[src/rtl/mem_arbiter_pkg.sv]
// Shared types and constants for the IFU/LSU memory-port arbiter.
// Enumerations are used by both the top-level FSM and the round-robin arbiter.
package mem_arbiter_pkg;

  typedef enum logic [1:0] {
    IDLE  = 2'd0,
    ISSUE = 2'd1,
    WAIT  = 2'd2,
    RESP  = 2'd3
  } state_e;

  typedef enum logic {
    GNT_IFU = 1'b0,
    GNT_LSU = 1'b1
  } grant_e;

  localparam logic [1:0] SZ_B = 2'd0;
  localparam logic [1:0] SZ_H = 2'd1;
  localparam logic [1:0] SZ_W = 2'd2;

  localparam logic [31:0] ERR_DATA_DEFAULT = 32'hDEADBEEF;

  // Bit 0 of a request/grant vector is the IFU, bit 1 the LSU.
  function automatic grant_e onehot_to_grant(input logic [1:0] gnt);
    return gnt[1] ? GNT_LSU : GNT_IFU;
  endfunction

endpackage

[src/rtl/rr_arbiter2.sv]
// Two-way round-robin arbiter: combinational one-hot grant plus the
// last-grant register that breaks ties in favour of the other requester.
module rr_arbiter2
  import mem_arbiter_pkg::*;
(
  input  logic       clock,
  input  logic       reset,
  input  logic [1:0] req,
  input  logic       update,
  input  grant_e     update_grant,
  output logic [1:0] gnt
);

  grant_e last_q;

  always_ff @(posedge clock or negedge reset) begin
    if (!reset) begin
      last_q <= GNT_IFU;
    end else if (update) begin
      last_q <= update_grant;
    end
  end

  always_comb begin
    gnt = 2'b00;
    unique case (req)
      2'b01:   gnt = 2'b01;
      2'b10:   gnt = 2'b10;
      2'b11:   gnt = (last_q == GNT_IFU) ? 2'b10 : 2'b01;
      default: gnt = 2'b00;
    endcase
  end

endmodule

[src/rtl/mem_arbiter.sv]
// Shares one memory port between the IFU and LSU, one transaction at a time.
// Optional watchdog on the WAIT state: define MEM_ARBITER_TIMEOUT_EN.
module mem_arbiter
  import mem_arbiter_pkg::*;
#(
  parameter int unsigned        ADDR_W         = 32,
  parameter int unsigned        DATA_W         = 32,
  parameter int unsigned        TIMEOUT_CYCLES = 1024,
  parameter logic [DATA_W-1:0]  ERR_DATA       = DATA_W'(ERR_DATA_DEFAULT)
) (
  input  logic              clock,
  input  logic              reset,
  input  logic              ifu_reqValid,
  input  logic [ADDR_W-1:0] ifu_addr,
  output logic              ifu_respValid,
  output logic [DATA_W-1:0] ifu_rdata,
  input  logic              lsu_reqValid,
  input  logic [ADDR_W-1:0] lsu_addr,
  input  logic              lsu_wen,
  input  logic [DATA_W-1:0] lsu_wdata,
  input  logic [3:0]        lsu_wmask,
  input  logic [1:0]        lsu_size,
  output logic              lsu_respValid,
  output logic [DATA_W-1:0] lsu_rdata,
  output logic              mem_reqValid,
  output logic [ADDR_W-1:0] mem_addr,
  output logic              mem_wen,
  output logic [DATA_W-1:0] mem_wdata,
  output logic [3:0]        mem_wmask,
  output logic [1:0]        mem_size,
  input  logic              mem_respValid,
  input  logic [DATA_W-1:0] mem_rdata,
`ifdef MEM_ARBITER_TIMEOUT_EN
  output logic              timeout_err,
`endif
  output logic              busy
);

  state_e            state_q, state_d;
  grant_e            owner_q, owner_d;
  logic [ADDR_W-1:0] addr_q, addr_d;
  logic              wen_q, wen_d;
  logic [DATA_W-1:0] wdata_q, wdata_d;
  logic [3:0]        wmask_q, wmask_d;
  logic [1:0]        size_q, size_d;
  logic [DATA_W-1:0] rdata_q, rdata_d;
  logic [1:0]        gnt;

`ifdef MEM_ARBITER_TIMEOUT_EN
  localparam int unsigned CntW = $clog2(TIMEOUT_CYCLES + 1);
  logic [CntW-1:0] cnt_q;
  logic            terr_q;
  logic            timeout_fire;
`endif

  // Tie-break history only moves when a response is actually delivered.
  rr_arbiter2 u_rr_arbiter2 (
    .clock        (clock),
    .reset        (reset),
    .req          ({lsu_reqValid, ifu_reqValid}),
    .update       (state_q == RESP),
    .update_grant (owner_q),
    .gnt          (gnt)
  );

  always_comb begin
    state_d = state_q;
    owner_d = owner_q;
    addr_d  = addr_q;
    wen_d   = wen_q;
    wdata_d = wdata_q;
    wmask_d = wmask_q;
    size_d  = size_q;
    rdata_d = rdata_q;
`ifdef MEM_ARBITER_TIMEOUT_EN
    timeout_fire = 1'b0;
`endif
    unique case (state_q)
      IDLE: begin
        if (gnt != 2'b00) begin
          owner_d = onehot_to_grant(gnt);
          state_d = ISSUE;
          if (gnt[1]) begin
            addr_d  = lsu_addr;
            wen_d   = lsu_wen;
            wdata_d = lsu_wdata;
            wmask_d = lsu_wmask;
            size_d  = lsu_size;
          end else begin
            addr_d  = ifu_addr;
            wen_d   = 1'b0;
            wdata_d = '0;
            wmask_d = 4'b0000;
            size_d  = SZ_W;
          end
        end
      end
      ISSUE: begin
        if (mem_respValid) begin
          rdata_d = mem_rdata;
          state_d = RESP;
        end else begin
          state_d = WAIT;
        end
      end
      WAIT: begin
        if (mem_respValid) begin
          rdata_d = mem_rdata;
          state_d = RESP;
`ifdef MEM_ARBITER_TIMEOUT_EN
        end else if (cnt_q == CntW'(TIMEOUT_CYCLES - 1)) begin
          rdata_d      = ERR_DATA;
          state_d      = RESP;
          timeout_fire = 1'b1;
`endif
        end
      end
      RESP: begin
        state_d = IDLE;
      end
      default: begin
        state_d = IDLE;
      end
    endcase
  end

  always_ff @(posedge clock or negedge reset) begin
    if (!reset) begin
      state_q <= IDLE;
      owner_q <= GNT_IFU;
      addr_q  <= '0;
      wen_q   <= 1'b0;
      wdata_q <= '0;
      wmask_q <= 4'b0000;
      size_q  <= 2'b00;
      rdata_q <= '0;
    end else begin
      state_q <= state_d;
      owner_q <= owner_d;
      addr_q  <= addr_d;
      wen_q   <= wen_d;
      wdata_q <= wdata_d;
      wmask_q <= wmask_d;
      size_q  <= size_d;
      rdata_q <= rdata_d;
    end
  end

`ifdef MEM_ARBITER_TIMEOUT_EN
  // Cleared during ISSUE so the first WAIT cycle sees a count of zero.
  always_ff @(posedge clock or negedge reset) begin
    if (!reset) begin
      cnt_q  <= '0;
      terr_q <= 1'b0;
    end else begin
      if (state_q == ISSUE) begin
        cnt_q <= '0;
      end else if ((state_q == WAIT) && (cnt_q != {CntW{1'b1}})) begin
        cnt_q <= cnt_q + 1'b1;
      end
      terr_q <= terr_q | timeout_fire;
    end
  end

  assign timeout_err = terr_q;
`endif

  assign mem_reqValid  = (state_q == ISSUE);
  assign ifu_respValid = (state_q == RESP) && (owner_q == GNT_IFU);
  assign lsu_respValid = (state_q == RESP) && (owner_q == GNT_LSU);
  assign ifu_rdata     = rdata_q;
  assign lsu_rdata     = rdata_q;
  assign mem_addr      = addr_q;
  assign mem_wen       = wen_q;
  assign mem_wdata     = wdata_q;
  assign mem_wmask     = wmask_q;
  assign mem_size      = size_q;
  assign busy          = (state_q != IDLE);

endmodule

[config.mk]
export PLATFORM = asap7
export DESIGN_NAME = mem_arbiter
export DESIGN_NICKNAME = d
export VERILOG_FILES = /design/src/rtl/mem_arbiter_pkg.sv /design/src/rtl/rr_arbiter2.sv /design/src/rtl/mem_arbiter.sv
export SDC_FILE = /design/constraint.sdc
export NUM_CORES = 1
export LEC_CHECK = 0
export ABC_AREA = 0
export BUFFER_PORTS_ARGS = -buffer_cell BUFx2_ASAP7_75t_R
export CORE_MARGIN = 1
export CORE_UTILIZATION = 50
export CORNER = WC
export CTS_CLUSTER_SIZE = 20
export DETAILED_ROUTE_END_ITERATION = 8
export GPL_TIMING_DRIVEN = 0
export HOLD_SLACK_MARGIN = 2.0
export PLACE_DENSITY = 0.86
export RECOVER_POWER = 50
export SYNTH_ARGS = -nofsm -noshare
export SYNTH_HDL_FRONTEND = slang
export SYNTH_SLANG_ARGS = --single-unit
[constraint.sdc]
# times in ps, capacitances in fF
create_clock -name clock -period 690 [get_ports clock]
set_input_delay 172.5 -clock clock [delete_from_list [all_inputs] [get_ports clock]]
set_output_delay 172.5 -clock clock [all_outputs]
set_load 2 [all_outputs]
==> results of run 1 <==
==> layer usage <==
layer | global-route usage [%] | routed length, um | vias to the layer above
M1 | - | - | 2325
M3 | 19.0 | 770 | 531
M6 | 0 | 0 | 0
M5 | 4.72 | 114 | 0
M4 | 6.88 | 312 | 126
M7 | 0 | 0 | -
M2 | 24.0 | 631 | 3102
==> power by group through the flow <==
stage	clock network (uW)	logic [uW]	registers, uW
2_1_floorplan	0	341	277
3_3_place_gp	0	483	280
3_5_place_dp	0	488	281
4_1_cts	70.7	489	277
5_1_grt	75.2	505	281
6_report	69.5	481	277
==> worst paths after layout <==
check                      slack, ps       endpoint        from  cells past startpoint
max                              114           busy  state_q[1]                      4
min reg2reg                       88        owner_q     owner_q                      1
min                               82  ifu_rdata[11]       reset                      1
min in group clock                88        owner_q     owner_q                      1
max reg2reg                      260  ifu_rdata[22]  state_q[1]                      5
max in group asynchronous        372   mem_addr[16]       reset                      2
==> cell families (layout without fill, tap and decap cells) <==
| group | Yosys count | in the layout |
|---|---|---|
| buffers and inverters | 211 | 506 |
| AO/OA/AOI/OAI | 140 | 140 |
| flip-flops | 107 | 107 |
| AND/OR/NAND/NOR | 72 | 72 |
| other | 1 | 107 |
| XOR/XNOR | 1 | 1 |
==> placed cells by master, fill, tap and decap left out, drive strengths merged <==
| master | Yosys | layout |
|---|---|---|
| OA21 | 3 | 3 |
| AND2 | 35 | 35 |
| INV | 109 | 111 |
| OA22 | 32 | 32 |
| OR2 | 1 | 1 |
| XOR2 | 1 | 1 |
| DFFASRHQN | 107 | 107 |
| NOR2 | 33 | 33 |
| OAI21 | 2 | 2 |
| AND3 | 1 | 1 |
| AO21 | 64 | 64 |
| AO32 | 38 | 38 |
| OR3 | 2 | 2 |
| BUF | 102 | 395 |
| TIEHI | 1 | 107 |
| OAI22 | 1 | 1 |
==> metrics by stage <==
step,power [uW],area (um^2),utilization (%)
after floorplan,618,80.3,-
after global placement,764,103,69.3
after detailed placement,769,104,69.9
after CTS,837,106,70.9
after global routing,860,104,70.1
final,827,104,70.1
==> state kept, by name, summed over array words and instances (netlist names) <==
signal / count
mem_wmask: 4
ifu_rdata: 32
mem_wdata: 32
mem_wen: 1
state_q: 2
mem_addr: 32
u_rr_arbiter2.last_q: 1
owner_q: 1
mem_size: 2
==> worst register-to-register path, delay by kind of cell, from the launching register on <==
| family | cells | stage delay (ps) |
|---|---|---|
| buf+inv | 2 | 134 |
| xor+xnor | 1 | 67 |
| compound gates | 1 | 43 |
| flops | 1 | 125 |
| simple gates | 1 | 32 |
==> cell type report <==
class | count | area share [%]
Buffer | 102 | 7.48
Clock buffer | 13 | 1.26
Clock inverter | 2 | 0.140
Inverter | 109 | 4.58
Multi-Input combinational cell | 213 | 21.2
Sequential cell | 107 | 38.8
Tap cell | 90 | 2.51
Tie cell | 107 | 4.48
Timing Repair Buffer | 280 | 19.5
==> results by group, run 1 <==
STA
  – Worst-margin pin slew: 338 ps
  – Hold Fails Final Rpt: 0
  – Slew Viols, Final: 49
  – Setup violations, final: 0
  – TNS Setup: 0 ps
  – Slew Limit Headroom: -5.64%
  – RSZ-0062 raised after global routing: no
  – Fin crit share: 83.5%
  – Max Fclk: 1.74 GHz
  – Worst setup margin: 114 ps
  – Skew final: 6.91 ps
  – Fin Hold WS: 82.0 ps
  – Final Critical Period: 576 ps

Floorplan
  – Die W: 14.3 um
  – Io pins: 279
  – Total core area: 149 um^2
  – Row cnt: 45
  – Height of the chip: 14.3 um
  – Die ar.: 204 um^2
  – Initial Util: 50.8%

Clock tree
  – CTS buffer count: 9
  – Hold-fix buffers, CTS: 0
  – TritonCTS clock tree: done
  – Worst skew pair latency: 95 ps
  – Clock Path Buffers: 2
  – CTS clk-pin slew, worst paths: 42 ps
  – Clock sink total: 107
  – Post-CTS setup buffers: 0
  – H-tree depth: 3
  – Root Driver: BUFx4
  – Post-CTS Resized: 0

Synthesis
  – Mapped Area: 75.6 um^2
  – Yosys reg bits: 107
  – Adder-Cell Fraction of Synth Area: 0%
  – Post-synth ARST share: 100%
  – Post-synthesis xor/xnor area fraction: 0.212%
  – Synth Warn #: 1
  – Simple-Gate Fraction of Synth Area: 8.40%
  – Netlist cell types: 21
  – Compound-cell area share of the yosys netlist: 20.7%
  – Most used DFF post-synth: DFFASRHQNx1
  – Most frequent cell after synthesis: INVx1
  – Biggest area consumer among synthesized cells: DFFASRHQNx1
  – Commonest cells post-synth: INVx1 (108), DFFASRHQNx1 (107), BUFx2 (95)
  – Largest family of logic cells by synthesized area: compound AO/OA/AOI/OAI gates
  – Top area cells in the synthesized netlist: DFFASRHQNx1 (54%), BUFx2 (9.2%), INVx1 (6.2%), OA22x2 (6.2%), AO32x1 (5.9%)
  – Yosys top cell area share: 53.6%
  – Syn avg cell area: 0.142 um^2
  – Mapped Cells: 532
  – Register area share after synthesis: 53.6%

Global routing
  – First-pass GRT wire length: 2910 um
  – Largest net degree at the start of global routing: 49
  – Total GRT Usage: 11.0%
  – Overflow after GRT: 0
  – Vias in the first global route: 5783

Job
  – Max Cap Violations: 0

Power and ir drop
  – Switching share of power: 37.1%
  – Max rail drop VDD: 2.10 mV
  – Comb pwr share: 58.1%
  – Reg power frac: 33.5%
  – Sw power: 306 uW
  – Int Pwr: 520 uW
  – Power per Cell Area: 7920 nW/um^2
  – Clock power frac: 8.4%
  – Leak Pwr: 1.00 uW

Route
  – DR pass1 iterations: 3
  – Antenna-violating nets left: 0
  – Routed length per instance: 1.79 um
  – Initial DRC Count: 160
  – Routed wire length: 1830 um
  – Via-to-Cell Ratio: 5.95
  – Drt drc: 0
  – Routed vias: 6084

Critical path
  – Crit-path slowest cell: DFFASRHQNx1
  – WP data arrival: 404 ps
  – CP Capture Type: output pin
  – CP required: 518 ps
  – Maximum cell stage delay along the critical path: 125 ps
  – CP cell instances: AND2x2 -> BUFx2 -> INVx1 -> BUFx2
  – Worst path most repeated cell: BUFx2
  – Crit path max fanout: 10
  – Setup crit start kind: flip-flop
  – Largest delay contributor family on the critical path: flip-flops
  – WS Path Type: flip-flop to output pin
  – CP Buf/Inv Count: 3

Placed design
  – Setup WS pre-CTS: 227 ps
  – Placed cells: 1008
  – HPWL after DPL: 1480 um
  – Port Buf Inserts: 278
  – GP Congestion: 0.585

Final layout
  – Share of cells above drive strength 1: 52.5%
  – Fill cells: 782
  – Register area: 40.6 um^2
  – Fin cells: 1023
  – Multi-input logic area: 22.1 um^2
  – Area grow syn2layout: 38.1%
  – Ant diodes: 0
  – Nets: 1069

Outcome
  – Outcome: finished, violations left
  – Failing checks: max-slew violations

Hold path
  – Hold Crit Class: primary input to asynchronous set/reset pin
(Power assumes the default switching activity.)
==> inputs of run 2 (changes only) <==
- CORE_UTILIZATION: 50 -> 44
- PLACE_DENSITY: 0.86 -> 0.81
- clock period: 690 -> 485 ps (I/O delays scaled with it)
==> run 2 against run 1 <==
Effect of this change:
- the flow still finishes with violations (max-slew violations)
- critical path depth up 1
- via count is 0.23% lower
- critical path type unchanged
- routed wire length grew 1.1%
- highest routed layer unchanged
- combinational power increased by 45%
- clock skew fell by 0.88 ps
==> results by group, run 2 (synthesis results as in run 1) <==
Outcome
  – Outcome: finished, violations left
  – Failing checks: max-slew violations

Critical path
  – CP Capture Type: output pin
  – Setup crit start kind: flip-flop
  – Reg2reg path depth: 5 (unchanged)
  – CP required: 364 ps (-154 ps)
  – Crit path max fanout: 4 (-6)
  – R2r setup slk: 68 ps (-192 ps)
  – Reg-to-Reg Start: state_q[0]
  – WS Path Type: flip-flop to output pin
  – RR Endpoint: mem_addr[13]
  – WP data arrival: 345 ps (-58 ps)

Route
  – WL M3: 791 um (+2.7%)
  – Via-to-Cell Ratio: 5.87 (-1.3%)
  – DR pass1 iterations: 4 (+1)
  – Antenna-violating nets left: 0 (unchanged)
  – Drt drc: 0 (unchanged)
  – Routed length per instance: 1.79 um (about the same)
  – Routed wire length: 1850 um (+1.1%)
  – Initial DRC Count: 110 (-31%)
  – Routed vias: 6070 (-0.23%)
  – M4 wire length: 279 um (-11%)
  – M2 wire length: 644 um (+2.1%)

Hold path
  – Hold Crit Class: primary input to asynchronous set/reset pin

STA
  – Setup violations, final: 0 (unchanged)
  – Final Critical Period: 467 ps
  – Fin Hold WS: 19.7 ps (-62.3 ps)
  – Max Fclk: 2.14 GHz
  – Hold Fails Final Rpt: 0 (unchanged)
  – Fin crit share: 96.2%
  – Slew Viols, Final: 90 (+84%)
  – Worst setup margin: 18.3 ps (-95.6 ps)
  – TNS Setup: 0 ps (unchanged)
  – Worst-margin pin slew: 335 ps (-2.95 ps)
  – RSZ-0062 raised after global routing: no
  – Slew Limit Headroom: -4.71% (+0.92 points)
  – Skew final: 6.02 ps (-0.883 ps)

Floorplan
  – Row cnt: 48 (+6.7%)
  – Total core area: 169 um^2 (+14%)
  – Io pins: 279 (unchanged)
  – Height of the chip: 15.1 um (+5.7%)
  – Initial Util: 44.7% (-6.1 points)
  – Die ar.: 228 um^2 (+12%)
  – Die W: 15.1 um (+5.7%)

Power and ir drop
  – Power per Cell Area: 11400 nW/um^2 (+43%)
  – Total power: 1200 uW (+45%)
  – Max rail drop VDD: 2.71 mV (+29%)
  – Leak Pwr: 1.03 uW (+2.6%)

Final layout
  – Most frequent cells in the layout: BUFx2 (377), DFFASRHQNx1 (107), TIEHIx1 (107), INVx1 (106), AO21x1 (44)
  – Share of cells above drive strength 1: 53.0% (+0.47 points)
  – Area grow syn2layout: 40.0%
  – Fill cells: 944 (+21%)
  – Most common library cell in the layout ignoring fill and taps: BUFx2
  – Fin cells: 1034 (+1.1%)
  – Ant diodes: 0 (unchanged)
  – Nets: 1073 (+0.37%)
  – Register area: 40.6 um^2 (unchanged)
  – Multi-input logic area: 22.1 um^2 (unchanged)

Global routing
  – Largest net degree at the start of global routing: 49 (unchanged)
  – First-pass GRT wire length: 2870 um (-1.2%)
  – Vias in the first global route: 5792 (+0.16%)
  – Overflow after GRT: 0 (unchanged)
  – Total GRT Usage: 9.76% (-1.2 points)

Clock tree
  – Clock Path Buffers: 2 (unchanged)
  – TritonCTS clock tree: done
  – Root Driver: BUFx4
  – Clock sink total: 107 (unchanged)
  – H-tree depth: 3 (unchanged)
  – CTS clk-pin slew, worst paths: 47 ps (+5 ps)
  – CTS buffer count: 9 (unchanged)
  – Worst skew pair latency: 96 ps (about the same)

Placed design
  – Setup WS pre-CTS: 70.2 ps (-157 ps)
  – Port Buf Inserts: 278 (unchanged)
  – HPWL after DPL: 1480 um (about the same)
  – GP Congestion: 0.569 (-2.7%)
  – Placed cells: 1014 (+0.60%)

Job
  – Max Cap Violations: 0 (unchanged)
-- run 2: how the worst max path moves through the flow --
stage                                to  slack [ps]        from  cells after the start
after floorplan                    busy         127  state_q[1]                      3
after global placement    ifu_rdata[15]          29       reset                      1
after detailed placement           busy          70  state_q[1]                      4
after CTS                          busy         0.1  state_q[1]                      4
after global routing      ifu_respValid         0.4  state_q[1]                      5
final                     ifu_respValid          18  state_q[0]                      5
-- run 2: worst max-delay path, cell delays in order, from the launching register on --
cell,delay (ps)
DFFASRHQNx1,101
BUFx3,41
INVx2,13
AND3x1,35
BUFx2,32
BUFx6f,26
-- run 2: where the power goes --
group | switching [uW] | internal, uW
sequential | 41.6 | 349
combinational | 334 | 362
clock | 70.5 | 44.4
-- run 2: layout make-up --
| cell class | instances | area share, % |
|---|---|---|
| clock buffers | 11 | 1.23 |
| inverters | 109 | 4.54 |
| tie cells | 107 | 4.42 |
| multi-input cells | 213 | 20.9 |
| clock inverters | 5 | 0.702 |
| repair buffers | 285 | 19.7 |
| flip-flops and latches | 107 | 38.3 |
| plain buffers | 101 | 7.53 |
| well taps | 96 | 2.64 |
-- run 2: repair_timing --
action                     4_1_cts  5_1_grt
setup endpoints to repair        1        2
hold endpoints to repair         0        0
gates cloned                     0        0
setup buffers                    2        3
hold buffers                     0        0
gates resized for setup          3        3
-- run 2: stage by stage --
| step | util (%) | cell area, um^2 |
|---|---|---|
| 2_1_floorplan | - | 80.3 |
| 3_3_place_gp | 61.0 | 103 |
| 3_5_place_dp | 61.6 | 104 |
| 4_1_cts | 62.9 | 106 |
| 5_1_grt | 62.5 | 106 |
| 6_report | 62.5 | 106 |
-- run 2: metal layers --
metal | up-vias | share of wire, % | GRT usage [%]
M1 | 2334 | - | -
M2 | 3147 | 35 | 20.2
M3 | 446 | 43 | 17.7
M4 | 143 | 15 | 6.03
M5 | 0 | 7.2 | 4.62
M6 | 0 | 0 | 0
M7 | - | 0 | 0
==> inputs of run 3 (changes only) <==
--- a/constraint.sdc
+++ b/constraint.sdc
@@ -3,3 +3,3 @@
 set_input_delay 121.25 -clock clock [delete_from_list [all_inputs] [get_ports clock]]
 set_output_delay 121.25 -clock clock [all_outputs]
-set_load 2 [all_outputs]
+set_load 1 [all_outputs]
==> run 3 against run 2 <==
Effect of this change:
- the run still ends with max-slew violations unresolved
- global-route usage is the same
- sequential share of layout area up 0.19 points
- sequential cell count unchanged
- fmax down 0.72%
- clock power hardly changed
- final cell count shrank 0.29%
==> results by group, run 3 (synthesis results as in run 1) <==
Outcome
  – Outcome: finished, violations left
  – Failing checks: max-slew violations

Route
  – Routed wire length: 1850 um (unchanged)
  – Routed vias: 6063 (-0.12%)
  – Routed length per instance: 1.79 um (+0.29%)
  – Drt drc: 0 (unchanged)
  – Antenna-violating nets left: 0 (unchanged)
  – Via-to-Cell Ratio: 5.88 (+0.18%)
  – DR pass1 iterations: 4 (unchanged)
  – Initial DRC Count: 101 (-8.2%)

Final layout
  – Register area: 40.6 um^2 (unchanged)
  – Most frequent cells in the layout: BUFx2 (377), INVx1 (107), DFFASRHQNx1 (107), TIEHIx1 (107), AO21x1 (44)
  – Ant diodes: 0 (unchanged)
  – Multi-input logic area: 22.1 um^2 (unchanged)
  – Share of cells above drive strength 1: 52.7% (-0.26 points)
  – Most common library cell in the layout ignoring fill and taps: BUFx2
  – Nets: 1070 (-0.28%)
  – Final Util: 62.2% (-0.30 points)
  – Area grow syn2layout: 39.3%
  – Fill cells: 948 (+0.42%)

Placed design
  – Port Buf Inserts: 278 (unchanged)
  – HPWL after DPL: 1480 um (unchanged)
  – Setup WS pre-CTS: 74.0 ps (+3.74 ps)
  – GP Congestion: 0.569 (unchanged)

Job
  – Max Cap Violations: 0 (unchanged)

Power and ir drop
  – Power per Cell Area: 10800 nW/um^2 (-4.8%)
  – Leak Pwr: 1.01 uW (-1.3%)
  – Max rail drop VDD: 2.67 mV (-1.5%)
  – Total power: 1140 uW (-5.3%)

Clock tree
  – Worst skew pair latency: 96 ps (about the same)
  – Hold-fix buffers, CTS: 0 (unchanged)
  – H-tree depth: 3 (unchanged)
  – Root Driver: BUFx4
  – Clock sink total: 107 (unchanged)
  – CTS buffer count: 9 (unchanged)
  – TritonCTS clock tree: done
  – Clock Path Buffers: 2 (unchanged)
  – CTS clk-pin slew, worst paths: 47 ps (about the same)

Floorplan
  – Total core area: 169 um^2 (unchanged)
  – Io pins: 279 (unchanged)
  – Initial Util: 44.7% (unchanged)
  – Height of the chip: 15.1 um (unchanged)
  – Die W: 15.1 um (unchanged)
  – Die ar.: 228 um^2 (unchanged)
  – Row cnt: 48 (unchanged)

STA
  – Final Critical Period: 470 ps (+3.36 ps)
  – Slew Limit Headroom: -4.29% (+0.42 points)
  – Setup violations, final: 0 (unchanged)
  – Skew final: 6.03 ps (+0.00773 ps)
  – Fin crit share: 96.9% (+0.69 points)
  – Hold Fails Final Rpt: 0 (unchanged)
  – TNS Setup: 0 ps (unchanged)
  – Worst setup margin: 15.0 ps (-3.36 ps)
  – Slew Viols, Final: 98 (+8.9%)
  – Worst-margin pin slew: 334 ps (-1.36 ps)
  – Max Fclk: 2.13 GHz (-0.72%)

Critical path
  – Crit path max fanout: 4 (unchanged)
  – CP required: 364 ps (about the same)
  – WS Path Type: flip-flop to output pin
  – Setup crit start kind: flip-flop
  – CP Capture Type: output pin
  – WP data arrival: 349 ps (+3 ps)

Global routing
  – First-pass GRT wire length: 2870 um (unchanged)
  – Largest net degree at the start of global routing: 49 (unchanged)
  – Vias in the first global route: 5792 (unchanged)
  – Overflow after GRT: 0 (unchanged)
  – Total GRT Usage: 9.76% (unchanged)

Hold path
  – Hold Crit Class: primary input to asynchronous set/reset pin
[run 3: changes by cell type in the layout (fill, tap and decap cells not counted), sizes merged]
cell / before / now
BUF: 397 / 394
[run 3: power breakdown]
part / switching (uW) / internal (uW) / leakage (uW) / total (uW)
logic: 280 / 353 / 0.731 / 633
clock network: 70.5 / 44.4 / 0.0315 / 115
registers: 41.6 / 349 / 0.251 / 391
total: 392 / 746 / 1.01 / 1140
[run 3: what timing repair did]
item | in CTS | in global routing
setup endpoints to repair | 1 | 2
setup buffers | 2 | 0
pin swaps | 0 | 0
resized for setup | 2 | 3
[run 3: final cells by class]
cell class | count | area share (%)
tap | 96 | 2.66
timing repair buffer | 282 | 19.6
tie | 107 | 4.44
clock inverter | 5 | 0.706
inverter | 109 | 4.55
sequential | 107 | 38.5
multi-input combinational | 213 | 21.0
clock buffer | 11 | 1.23
buffer | 101 | 7.36
[run 3: per-stage QoR]
stage                     hold slack, ps  instances  instance area (um^2)
after global placement              89.2       1012                   103
final                               19.8       1031                   105
after floorplan                     84.1        638                  80.3
after CTS                           11.5       1032                   106
after detailed placement            89.9       1014                   104
after global routing                13.2       1031                   105
[run 3: metal layers]
layer | up-vias | share of wire [%] | wire (um) | global-route usage, %
M1 | 2328 | - | - | -
M3 | 446 | 43 | 791 | 17.7
M6 | 0 | 0 | 0 | 0
M2 | 3146 | 35 | 642 | 20.2
M5 | 0 | 7.2 | 134 | 4.62
M7 | - | 0 | 0 | 0
M4 | 143 | 15 | 281 | 6.03
[run 3: worst paths after layout]
kind                                 endpoint           from  slack (ps)  cells after the start
worst max-delay path            ifu_respValid     state_q[0]          15                      5
worst min-delay path             mem_addr[25]          reset          20                      1
worst max register to register   ifu_rdata[4]     state_q[1]          53                      6
worst min register to register        owner_q        owner_q          87                      1
max in group asynchronous        mem_wdata[2]          reset         241                      2
min in group clock              ifu_rdata[26]  mem_rdata[26]          46                      2
[run 3: critical path, stage by stage (launching register included)]
cell         delay [ps]
DFFASRHQNx1         101
BUFx3                41
INVx1                18
AND3x1               38
BUFx3                28
BUFx3                26
